===== config.mk =====
export PLATFORM = asap7
export DESIGN_NAME = microcode_bootstrapper
export DESIGN_NICKNAME = d
export VERILOG_FILES = /design/src/rtl/bootstrap_pkg.sv /design/src/rtl/microcode_bootstrapper.sv
export SDC_FILE = /design/constraint.sdc
export NUM_CORES = 1
export LEC_CHECK = 0
export BUFFER_PORTS_ARGS = -buffer_cell BUFx2_ASAP7_75t_R
export CELL_PAD_IN_SITES_DETAIL_PLACEMENT = 1
export CELL_PAD_IN_SITES_GLOBAL_PLACEMENT = 2
export CORE_MARGIN = 1
export CORE_UTILIZATION = 40
export CORNER = BC
export CTS_BUF_LIST = BUFx8_ASAP7_75t_R
export CTS_CLUSTER_SIZE = 12
export DETAILED_ROUTE_END_ITERATION = 8
export HOLD_SLACK_MARGIN = 10.0
export PLACE_DENSITY = 0.95
export RECOVER_POWER = 25
export SYNTH_ARGS = -nofsm -noshare
export SYNTH_HDL_FRONTEND = slang
export SYNTH_SLANG_ARGS = --single-unit

===== constraint.sdc =====
# times in ps, capacitances in fF
create_clock -name CLK -period 610 [get_ports CLK]
set_input_delay 122 -clock CLK [delete_from_list [all_inputs] [get_ports CLK]]
set_output_delay 122 -clock CLK [all_outputs]
set_load 1 [all_outputs]

===== src/rtl/bootstrap_pkg.sv =====
// Shared types and defaults for the microcode bootstrap writer.
package bootstrap_pkg;

    localparam int BOOT_ADDR_W = 12;
    localparam int BOOT_DATA_W = 8;
    localparam int CHECKSUM_OK = 0;

    typedef enum logic [2:0] {
        IDLE,
        WAIT_BYTE,
        SETUP,
        WRITE,
        HOLD,
        WAIT_SUM,
        DONE,
        ERROR
    } boot_state_e;

endpackage


===== src/rtl/microcode_bootstrapper.sv =====
// Streams a boot image into the microcode RAM one byte at a time, then
// verifies the trailing additive checksum before releasing the core.
module microcode_bootstrapper
    import bootstrap_pkg::*;
#(
    parameter int ADDR_W      = BOOT_ADDR_W,
    parameter int DATA_W      = BOOT_DATA_W,
    parameter int IMAGE_BYTES = 4096,
    parameter int WE_CYCLES   = 2
) (
    input  logic              CLK,
    input  logic              N_RST,
    input  logic [DATA_W-1:0] IN_DATA,
    input  logic              IN_VALID,
    output logic              IN_READY,
    output logic [ADDR_W-1:0] BOOTSTRAP_ADDR,
    output logic [DATA_W-1:0] BOOTSTRAP_DATA,
    output logic              BOOTSTRAP_N_WE,
    output logic              N_BOOTED,
    output logic              BOOT_ERROR
);

    localparam int                CNT_W     = (WE_CYCLES > 1) ? $clog2(WE_CYCLES) : 1;
    localparam logic [ADDR_W-1:0] LAST_ADDR = ADDR_W'(IMAGE_BYTES - 1);
    localparam logic [CNT_W-1:0]  CNT_LOAD  = CNT_W'(WE_CYCLES - 1);
    localparam logic [DATA_W-1:0] SUM_OK    = DATA_W'(CHECKSUM_OK);

    boot_state_e       state_q, state_d;
    logic [ADDR_W-1:0] addr_q, addr_d;
    logic [DATA_W-1:0] data_q, data_d;
    logic [DATA_W-1:0] acc_q, acc_d;
    logic [CNT_W-1:0]  cnt_q, cnt_d;
    logic              ready_q, ready_d;
    logic              nwe_q, nwe_d;
    logic              nbooted_q, nbooted_d;
    logic              error_q, error_d;
    logic              accept;
    logic [DATA_W-1:0] sum_total;

    assign accept    = IN_VALID && ready_q;
    assign sum_total = acc_q + IN_DATA;

    always_ff @(posedge CLK) begin
        if (!N_RST) begin
            state_q   <= IDLE;
            addr_q    <= '0;
            data_q    <= '0;
            acc_q     <= '0;
            cnt_q     <= '0;
            ready_q   <= 1'b0;
            nwe_q     <= 1'b1;
            nbooted_q <= 1'b1;
            error_q   <= 1'b0;
        end else begin
            state_q   <= state_d;
            addr_q    <= addr_d;
            data_q    <= data_d;
            acc_q     <= acc_d;
            cnt_q     <= cnt_d;
            ready_q   <= ready_d;
            nwe_q     <= nwe_d;
            nbooted_q <= nbooted_d;
            error_q   <= error_d;
        end
    end

    always_comb begin
        state_d = state_q;
        addr_d  = addr_q;
        data_d  = data_q;
        acc_d   = acc_q;
        cnt_d   = cnt_q;
        unique case (state_q)
            IDLE: state_d = WAIT_BYTE;
            WAIT_BYTE: begin
                if (accept) begin
                    data_d  = IN_DATA;
                    acc_d   = sum_total;
                    state_d = SETUP;
                end
            end
            SETUP: begin
                cnt_d   = CNT_LOAD;
                state_d = WRITE;
            end
            WRITE: begin
                if (cnt_q == '0) begin
                    state_d = HOLD;
                end else begin
                    cnt_d = cnt_q - 1'b1;
                end
            end
            // End of image is detected before incrementing, so the address never wraps.
            HOLD: begin
                if (addr_q == LAST_ADDR) begin
                    state_d = WAIT_SUM;
                end else begin
                    addr_d  = addr_q + 1'b1;
                    state_d = WAIT_BYTE;
                end
            end
            WAIT_SUM: begin
                if (accept) begin
                    state_d = (sum_total == SUM_OK) ? DONE : ERROR;
                end
            end
            DONE:    state_d = DONE;
            ERROR:   state_d = ERROR;
            default: state_d = IDLE;
        endcase
    end

    // Handshake and strobe track the next state; boot status lags one edge behind it.
    always_comb begin
        ready_d   = (state_d == WAIT_BYTE) || (state_d == WAIT_SUM);
        nwe_d     = (state_d != WRITE);
        nbooted_d = (state_q != DONE);
        error_d   = (state_q == ERROR);
    end

    assign IN_READY       = ready_q;
    assign BOOTSTRAP_ADDR = addr_q;
    assign BOOTSTRAP_DATA = data_q;
    assign BOOTSTRAP_N_WE = nwe_q;
    assign N_BOOTED       = nbooted_q;
    assign BOOT_ERROR     = error_q;

endmodule


==> results.md, run 1 <==
- Outcome: complete, no violations
- Final Skew: 2.11 ps
- Crit. End Element: register
- Via count: 1855
- Drt pass-1 iters: 2
- Post-synthesis sequential area ratio: 37.0%
- Clock Latency Late Sink: 37 ps
- Worst Path Required: 644 ps
- Die X: 10.4 um
- # port buffers: 34
- TritonCTS Buffers: 5
- Mapped Avg Cell Area: 0.126 um2
- Fin Setup TNS: 0 ps
- Worst-margin pin slew: 183 ps
- Die area: 109 um2
- Final #Nets: 269
- I/O pins: 35
- Peak VDD IR: 0.00136 V
- Synthesized Nets: 237
- WS Path Type: primary input to register
- Cell Area, Synth: 28.4 um2
- DR WL/cell: 1.47 um
- First-pass GRT wire length: 824 um
- Worst Path Max Fanout: 4
- Warnings, synthesis: 1
- Clk buf depth: 2
- Final hold viol count: 0
- Clock-pin transition on the worst setup and hold timing paths: 12 ps
- Ant diodes: 0
- Post CTS Setup Buffer Count: 0
- Mapped Cells: 225
- Die H: 10.4 um
- Core area: 67.8 um2
- Rel. slew slack: 43.0%
- Final ANT Viol Nets: 0
- Share of the synthesized area in the top cell type: 37.0%
- Global route overflow: 0
- Final Slew Violations: 0
- Cell area power density: 6640 mW/mm2
- Worst EP arrival: 323 ps
- Synth area leader: DFFHQNx1
- Share of cells above drive strength 1: 42.6%
- Final HPWL DP: 356 um
- Leak: 21.7 nW
- Clock root cell: BUFx8
- Final GP Congestion: 0.489
- Initial Utilization: 41.9%
- Area contributors post-synth: DFFHQNx1 37%, XNOR2x2 8.5%, OA211x2 7.8%, INVx1 6.6%, NAND2x1 6.2%
- # rows: 30
- Post-CTS Resized: 0
- Htree depth: 2
- GRT Total Usage: 5.72%
- Period Utilization, post-route: 47.4%
- CTS tree: built
- Hold slack: 49.0 ps
- Yosys cell types: 32
- Worst Hold Class: register to register
- Number of remaining DRC errors: 0
- Initial DRC count: 41
- Largest net degree at the start of global routing: 35
- Post-Route WL: 466 um
- Flops & latches, synth: 36
- Hold buffers post-CTS: 0
- Startpoint Class: primary input
- Peak Freq: 3460 MHz
- Avg Vias per Cell: 5.83
- Syn-to-layout area delta: 16.8%
- Sink Count: 36
- Via count of the first global-routing pass: 1971
- Final setup vio count: 0
- RSZ-0062 raised after global routing: false
- Max Cap Viol: 0
- Min cycle time layout: 289 ps
worst paths after layout:
| path | cells past startpoint | slack [ps] | startpoint | endpoint |
|---|---|---|---|---|
| max | 9 | 321 | IN_DATA[0] | state_q[0]$_SDFF_PN0_ |
| min | 2 | 49 | BOOTSTRAP_ADDR[11]$_SDFFE_PN0P_ | BOOTSTRAP_ADDR[11]$_SDFFE_PN0P_ |
| max reg2reg | 5 | 363 | state_q[2]$_SDFF_PN0_ | acc_q[0]$_SDFFE_PN0P_ |
| min reg2reg | 2 | 49 | BOOTSTRAP_ADDR[11]$_SDFFE_PN0P_ | BOOTSTRAP_ADDR[11]$_SDFFE_PN0P_ |
kinds of logic (layout without fill, tap and decap cells):
family | after synthesis | count (layout) | share of synthesized area, %
flops | 36 | 36 | 37.0
fa+ha+maj | 5 | 5 | 2.57
xor+xnor | 20 | 20 | 11.4
simple gates | 70 | 70 | 22.5
buf+inv | 53 | 86 | 9.55
compound gates | 41 | 41 | 17.0
per-layer routing:
layer / GRT usage, % / wire [um]
M5: 1.96 / 17
M4: 2.07 / 22
M3: 12.2 / 235
M7: 0 / 0
M2: 11.5 / 191
M6: 0 / 0
through the flow:
stage / cell area, um2 / setup slack, ps / util (%) / power, mW / std cells
finish: 33.2 / 321 / 48.9 / 0.220 / 318
global route: 33.2 / 317 / 48.9 / 0.226 / 318
CTS: 33.2 / 321 / 48.9 / 0.222 / 318
detailed placement: 31.9 / 276 / 47.0 / 0.138 / 310
global placement: 31.9 / 278 / 47.0 / 0.138 / 310
floorplan: 28.4 / 299 / - / 0.132 / 225
cells in the final DEF (no fill, tap or decap), types with 5 or more instances in the layout:
master	count
INVx1	43
BUFx8	7
BUFx2	34
AO21x1	5
OR4x1	6
XNOR2x2	15
DFFHQNx1	36
OR2x2	5
NAND2x1	20
AND2x2	11
AND3x1	12
OR3x1	5
OA211x2	19
OAI21x1	8
synth_stat cells:
cell type,instances
AND2x2,11
AND2x4,1
AND3x1,12
AND3x2,1
AO211x2,1
AO21x1,4
AO21x2,1
AO221x1,2
AO22x1,1
AO32x1,1
AOI22x1,1
BUFx2,7
BUFx4f,2
DFFHQNx1,36
FAx1,1
INVx1,43
INVx4,1
MAJx2,4
NAND2x1,20
NOR2x1,4
OA211x2,19
OA21x2,3
OAI21x1,8
OR2x2,5
OR3x1,5
OR3x2,2
OR4x1,6
OR4x2,1
OR5x1,2
XNOR2x1,1
XNOR2x2,15
XOR2x2,4
flip-flops by register name, indices dropped and copies added, names as in the netlist:
name,flops
cnt_q,1
BOOTSTRAP_ADDR,12
BOOTSTRAP_N_WE,1
BOOT_ERROR,1
IN_READY,1
acc_q,8
BOOTSTRAP_DATA,8
N_BOOTED,1
state_q,3
final cells by class:
class	instances	area, um2
Tap cell	60	1.75
Timing Repair Buffer	34	2.48
Clock inverter	1	0.0729
Multi-Input combinational cell	136	15.2
Inverter	44	1.97
Fill cell	486	34.6
Sequential cell	36	10.5
Clock buffer	7	1.22
worst max-delay path, stage by stage:
cell and delay, ps:
BUFx2 14, NAND2x1 9, FAx1 22, XNOR2x2 27, XNOR2x2 25, OR4x1 26
OR3x1 19, OR5x1 31, OA211x2 26
power by group:
part | internal (mW) | total, mW | switching, mW
clock | 0.0525 | 0.0850 | 0.0325
combinational | 0.0201 | 0.0357 | 0.0155
sequential | 0.0949 | 0.0993 | 0.00442
total | 0.168 | 0.220 | 0.0525
Note: power is estimated with default switching activity, not from simulation.
==> run 2: changes to the inputs <==
--- a/config.mk
+++ b/config.mk
@@ -9,13 +9,13 @@
 export CELL_PAD_IN_SITES_DETAIL_PLACEMENT = 1
 export CELL_PAD_IN_SITES_GLOBAL_PLACEMENT = 2
 export CORE_MARGIN = 1
-export CORE_UTILIZATION = 40
+export CORE_UTILIZATION = 38
 export CORNER = BC
 export CTS_BUF_LIST = BUFx8_ASAP7_75t_R
 export CTS_CLUSTER_SIZE = 12
 export DETAILED_ROUTE_END_ITERATION = 8
 export HOLD_SLACK_MARGIN = 10.0
-export PLACE_DENSITY = 0.95
+export PLACE_DENSITY = 0.94
 export RECOVER_POWER = 25
 export SYNTH_ARGS = -nofsm -noshare
 export SYNTH_HDL_FRONTEND = slang
==> constraint.sdc (replaced) <==
# times in ps, capacitances in fF
create_clock -name CLK -period 283 [get_ports CLK]
set_input_delay 56.6 -clock CLK [delete_from_list [all_inputs] [get_ports CLK]]
set_output_delay 56.6 -clock CLK [all_outputs]
set_load 1 [all_outputs]
==> run 2 against run 1 <==
Critical path depth unchanged. Flip-flop and latch count unchanged. Routed wire length increased by 3.2%. Non-clock buffer count increased by 1. Power increased by 100%. Utilization decreased by 2.7 points. Sequential power increased by 120%.
==> results.md, run 2 (synthesis results as in run 1) <==
- Initial DRC count: 48
- Final Slew Violations: 0
- Reg-to-reg slack, setup: 36 ps
- Internal power: 332 uW
- RSZ-0062 raised after global routing: false
- Final HPWL DP: 367 um
- Number of remaining DRC errors: 0
- CTS tree: built
- Cell area power density: 13600 mW/mm2
- Max Cap Viol: 0
- WS Path Type: register to register
- Global route overflow: 0
- R2R depth: 9
- Critical path's slowest cell: DFFHQNx1
- Die area: 113 um2
- Clock Latency Late Sink: 36 ps
- Clk buf depth: 2
- Via count of the first global-routing pass: 1976
- Htree depth: 2
- PnR Total Power: 450 uW
- R2R Path End: state_q[0]$_SDFF_PN0_
- First-pass GRT wire length: 811 um
- Most common cell after layout, fill and taps aside: INVx1
- Worst-margin pin slew: 82.8 ps
- Placed cell count: 313
- Critical path depth: 9
- CP Launch Point: acc_q[0]$_SDFFE_PN0P_
- Ant diodes: 0
- Post CTS Setup Buffer Count: 0
- DR WL/cell: 1.50 um
- Cell Count, Final, Fillers Out: 321
- Leak: 21.8 nW
- Period Utilization, post-route: 87.4%
- Hold buffers post-CTS: 0
- Most frequent cells in the layout: 43 x INVx1, 36 x DFFHQNx1, 34 x BUFx2
- Post-CTS Resized: 0
- Final setup vio count: 0
- Crit. End Element: register
- Hold slack: 42.9 ps
- Drt pass-1 iters: 3
- Rel. slew slack: 74.1%
- CP endpoint: state_q[0]$_SDFF_PN0_
- GRT Total Usage: 5.54%
- Final hold viol count: 0
- I/O pins: 35
- Largest net degree at the start of global routing: 35
- Max FFs per register: 12
- Final core occ: 46.2%
- Fin Setup TNS: 0 ps
- Clock-pin transition on the worst setup and hold timing paths: 12 ps
- Crit path max-delay family: simple AND/OR/NAND/NOR gates
- Outcome: complete, no violations
- Final Worst Setup Slack: 35.7 ps
- Clock power frac: 35.4%
- Hold wc startpoint: IN_DATA[7]
- Final GP Congestion: 0.507
- Final #Nets: 270
- Final instance area: 33.2 um2
- Fillers: 492
- Flop pwr share: 47.5%
- Final Skew: 1.88 ps
- Share of cells above drive strength 1: 43.2%
- Avg Vias per Cell: 5.77
- Worst Path Required: 317 ps
- Peak Freq: 4040 MHz
- Combinational power share: 17.1%
- # port buffers: 34
- Worst EP arrival: 282 ps
- Via count: 1853
- Startpoint Class: register
- Worst Hold Class: primary input to register
- Final ANT Viol Nets: 0
- Peak VDD IR: 0.00281 V
- WP buf/inv: 1
- Min cycle time layout: 247 ps
- Sw frac: 26.2%
- Worst Path Max Fanout: 3
- Syn-to-layout area delta: 16.8%
- Sink Count: 36
- Core area: 71.9 um2
- Critical path's largest stage delay: 44 ps
- # rows: 31
- NetSw: 118 uW
- Cell Area, Placed: 32.1 um2
- Reg2Reg Launch Point: acc_q[0]$_SDFFE_PN0P_
- Die X: 10.6 um
- Crit-path cells: INVx1 -> NAND2x1 -> FAx1 -> XNOR2x2 -> XNOR2x2 -> OR4x1 -> OR3x1 -> OR5x1 -> OA211x2
- Dpl ws: 13.4 ps
- Die H: 10.6 um
- Initial Utilization: 39.5%
- TritonCTS Buffers: 5
- Post-Route WL: 481 um
- CP dominant cell by count: XNOR2x2
- Clock root cell: BUFx8
==> run 2: cell types whose count changed in the layout (fill, tap and decap cells not counted) <==
cell	previous run	this run
BUFx8	7	5
AO21x1	5	4
AO21x2	0	1
BUFx6f	0	1
INVx2	0	1
INVx4	1	2
==> run 2: cell type report <==
cell class | count | area [um2] | area share (%)
multi-input combinational | 136 | 15.2 | 45.8
clock inverter | 3 | 0.219 | 0.659
sequential | 36 | 10.5 | 31.6
clock buffer | 5 | 0.875 | 2.64
inverter | 44 | 1.97 | 5.93
tap | 62 | 1.81 | 5.45
timing repair buffer | 35 | 2.62 | 7.91
==> run 2: worst reg2reg max path, stage delays in order, from the launching register on <==
cell      delay (ps)
DFFHQNx1          44
INVx1             14
NAND2x1           10
FAx1              22
XNOR2x2           27
XNOR2x2           25
OR4x1             26
OR3x1             20
OR5x1             32
OA211x2           26
==> run 2: metal layers <==
| layer | vias up | track usage [%] | wire, um |
|---|---|---|---|
| M1 | 796 | - | - |
| M2 | 984 | 10.9 | 193 |
| M3 | 52 | 11.6 | 241 |
| M4 | 21 | 2.31 | 27 |
| M5 | 0 | 2.06 | 18 |
| M6 | 0 | 0 | 0 |
| M7 | - | 0 | 0 |
==> run 2: worst min-delay path by stage <==
stage	to	slack (ps)	depth (start not counted)
after floorplan	BOOTSTRAP_ADDR[6]$_SDFFE_PN0P_	46	2
after global placement	BOOTSTRAP_ADDR[6]$_SDFFE_PN0P_	47	2
after detailed placement	BOOTSTRAP_ADDR[6]$_SDFFE_PN0P_	49	2
after CTS	BOOTSTRAP_DATA[7]$_SDFFE_PN0P_	42	2
after global routing	BOOTSTRAP_DATA[7]$_SDFFE_PN0P_	42	2
final	BOOTSTRAP_DATA[7]$_SDFFE_PN0P_	43	2
==> run 2: power by group through the flow <==
stage | clock network [mW] | registers, mW | logic [mW]
final | 0.159 | 0.214 | 0.0772
after global routing | 0.167 | 0.215 | 0.0810
after detailed placement | 0 | 0.220 | 0.0777
after global placement | 0 | 0.220 | 0.0768
after CTS | 0.162 | 0.214 | 0.0778
after floorplan | 0 | 0.217 | 0.0679
==> run 3: changes to the inputs <==
--- a/config.mk
+++ b/config.mk
@@ -15,8 +15,9 @@
 export CTS_CLUSTER_SIZE = 12
 export DETAILED_ROUTE_END_ITERATION = 8
 export HOLD_SLACK_MARGIN = 10.0
-export PLACE_DENSITY = 0.94
+export PLACE_DENSITY = 0.92
 export RECOVER_POWER = 25
 export SYNTH_ARGS = -nofsm -noshare
 export SYNTH_HDL_FRONTEND = slang
 export SYNTH_SLANG_ARGS = --single-unit
+export TNS_END_PERCENT = 30
==> run 3 against run 2 <==
Utilization increased by 0.28 points. Clock skew decreased by 0.15 ps. Critical path depth unchanged. Count of clock-buffer cells in the layout increased by 2. Power increased by 5.3%. Sequential power about the same. First-iteration DRC count decreased by 60%. Routed wire length decreased by 1.7%. Global-route usage decreased by 0.11 points. Hold slack about the same. Flip-flop and latch count unchanged. Highest routed layer unchanged.
==> results.md, run 3 (synthesis results as in run 1) <==
- Peak Freq: 4070 MHz
- Outcome: complete, no violations
- Final Skew: 1.73 ps
- Startpoint Class: register
- Post CTS Setup Buffer Count: 0
- Area of the multi-input gates: 15.2 um2
- Post-Route WL: 473 um
- Via count of the first global-routing pass: 1919
- Die X: 10.6 um
- Worst Hold Class: primary input to register
- Crit. End Element: register
- Number of remaining DRC errors: 0
- Clock Latency Late Sink: 36 ps
- Leak: 22.0 nW
- CP Launch Point: acc_q[0]$_SDFFE_PN0P_
- Most frequent cells in the layout: 43 x INVx1, 36 x DFFHQNx1, 34 x BUFx2
- Hold buffers post-CTS: 0
- Final GP Congestion: 0.499
- Dpl ws: 14.2 ps
- RSZ-0062 raised after global routing: false
- Final hold viol count: 0
- Via count: 1877
- Final #Nets: 270
- Cell Count, Final, Fillers Out: 321
- Avg Vias per Cell: 5.85
- Min cycle time layout: 245 ps
- Global route overflow: 0
- Ant diodes: 0
- Drt pass-1 iters: 2
- Reg-to-reg slack, setup: 38 ps
- Die area: 113 um2
- Hold wc startpoint: IN_DATA[7]
- Max FFs per register: 12
- FF+latch area: 10.5 um2
- Worst Path Required: 319 ps
- Initial DRC count: 19
- Final HPWL DP: 367 um
- Max Cap Viol: 0
- M3 WL: 229 um
- Htree depth: 2
- Share of cells above drive strength 1: 43.2%
- Reg2Reg Launch Point: acc_q[0]$_SDFFE_PN0P_
- Syn-to-layout area delta: 17.6%
- M2 Wirelength: 189 um
- R2R Path End: state_q[0]$_SDFF_PN0_
- Final ANT Viol Nets: 0
- CP endpoint: state_q[0]$_SDFF_PN0_
- Post-CTS Resized: 0
- First-pass GRT wire length: 791 um
- Wire length on M4: 33 um
- Final setup vio count: 0
- Worst Path Max Fanout: 3
- Core area: 71.9 um2
- I/O pins: 35
- Rel. slew slack: 70.0%
- Initial Utilization: 39.5%
- Clk buf depth: 2
- TritonCTS Buffers: 5
- Largest net degree at the start of global routing: 35
- Fin Setup TNS: 0 ps
- Final Worst Setup Slack: 37.6 ps
- # port buffers: 34
- WS Path Type: register to register
- Peak VDD IR: 0.00251 V
- GRT Total Usage: 5.43%
- Fillers: 510
- Period Utilization, post-route: 86.7%
- Worst-margin pin slew: 96.0 ps
- Cell area power density: 14200 mW/mm2
- Worst EP arrival: 281 ps
- Most common cell after layout, fill and taps aside: INVx1
- DR WL/cell: 1.47 um
- Clock root cell: BUFx8
- Sink Count: 36
- # rows: 31
- Placed cell count: 313
- Clock-pin transition on the worst setup and hold timing paths: 12 ps
- Die H: 10.6 um
- R2R depth: 9
- CTS tree: built
- Final Slew Violations: 0
==> run 3: cell type report <==
| cell class | count | area share, % |
|---|---|---|
| tap | 62 | 5.42 |
| sequential | 36 | 31.5 |
| clock inverter | 1 | 0.218 |
| clock buffer | 7 | 3.67 |
| timing repair buffer | 35 | 7.86 |
| multi-input combinational | 136 | 45.5 |
| inverter | 44 | 5.90 |
==> run 3: metal layers <==
metal / vias up / global-route usage (%) / part of all wire (%)
M7: - / 0 / 0
M6: 0 / 0 / 0
M5: 0 / 2.18 / 4.4
M4: 20 / 2.49 / 7.0
M3: 60 / 11.3 / 48
M2: 1000 / 10.5 / 40
M1: 797 / - / -
==> run 3: metrics by stage <==
stage	power [mW]	hold WS [ps]	util, %	area [um2]
after floorplan	0.285	46.0	-	28.4
after global placement	0.297	47.5	44.6	32.1
after detailed placement	0.298	48.4	44.6	32.1
after CTS	0.479	42.6	46.4	33.4
after global routing	0.486	42.3	46.4	33.4
final	0.474	42.9	46.4	33.4
==> run 3: worst min-delay path by stage <==
stage / cells after the start / to / slack (ps)
floorplan: 2 / BOOTSTRAP_ADDR[6]$_SDFFE_PN0P_ / 46
detailed placement: 2 / BOOTSTRAP_ADDR[6]$_SDFFE_PN0P_ / 48
global route: 2 / BOOTSTRAP_DATA[1]$_SDFFE_PN0P_ / 42
CTS: 2 / BOOTSTRAP_DATA[7]$_SDFFE_PN0P_ / 43
finish: 2 / BOOTSTRAP_DATA[7]$_SDFFE_PN0P_ / 43
global placement: 2 / BOOTSTRAP_ADDR[6]$_SDFFE_PN0P_ / 47
==> run 3: critical path, cell delays in order, from the launching register on <==
cell and delay (ps):
DFFHQNx1 44, INVx1 13, NAND2x1 10, FAx1 22, XNOR2x2 27, XNOR2x2 25, OR4x1 26, OR3x1 19
OR5x1 31, OA211x2 26
==> run 3: where the power goes <==
part / leakage (nW) / total, mW / internal (mW) / switching [mW]
sequential: 5.82 / 0.214 / 0.205 / 0.00949
clock: 1.11 / 0.183 / 0.113 / 0.0700
combinational: 15.1 / 0.0772 / 0.0430 / 0.0341
total: 22.0 / 0.474 / 0.361 / 0.114
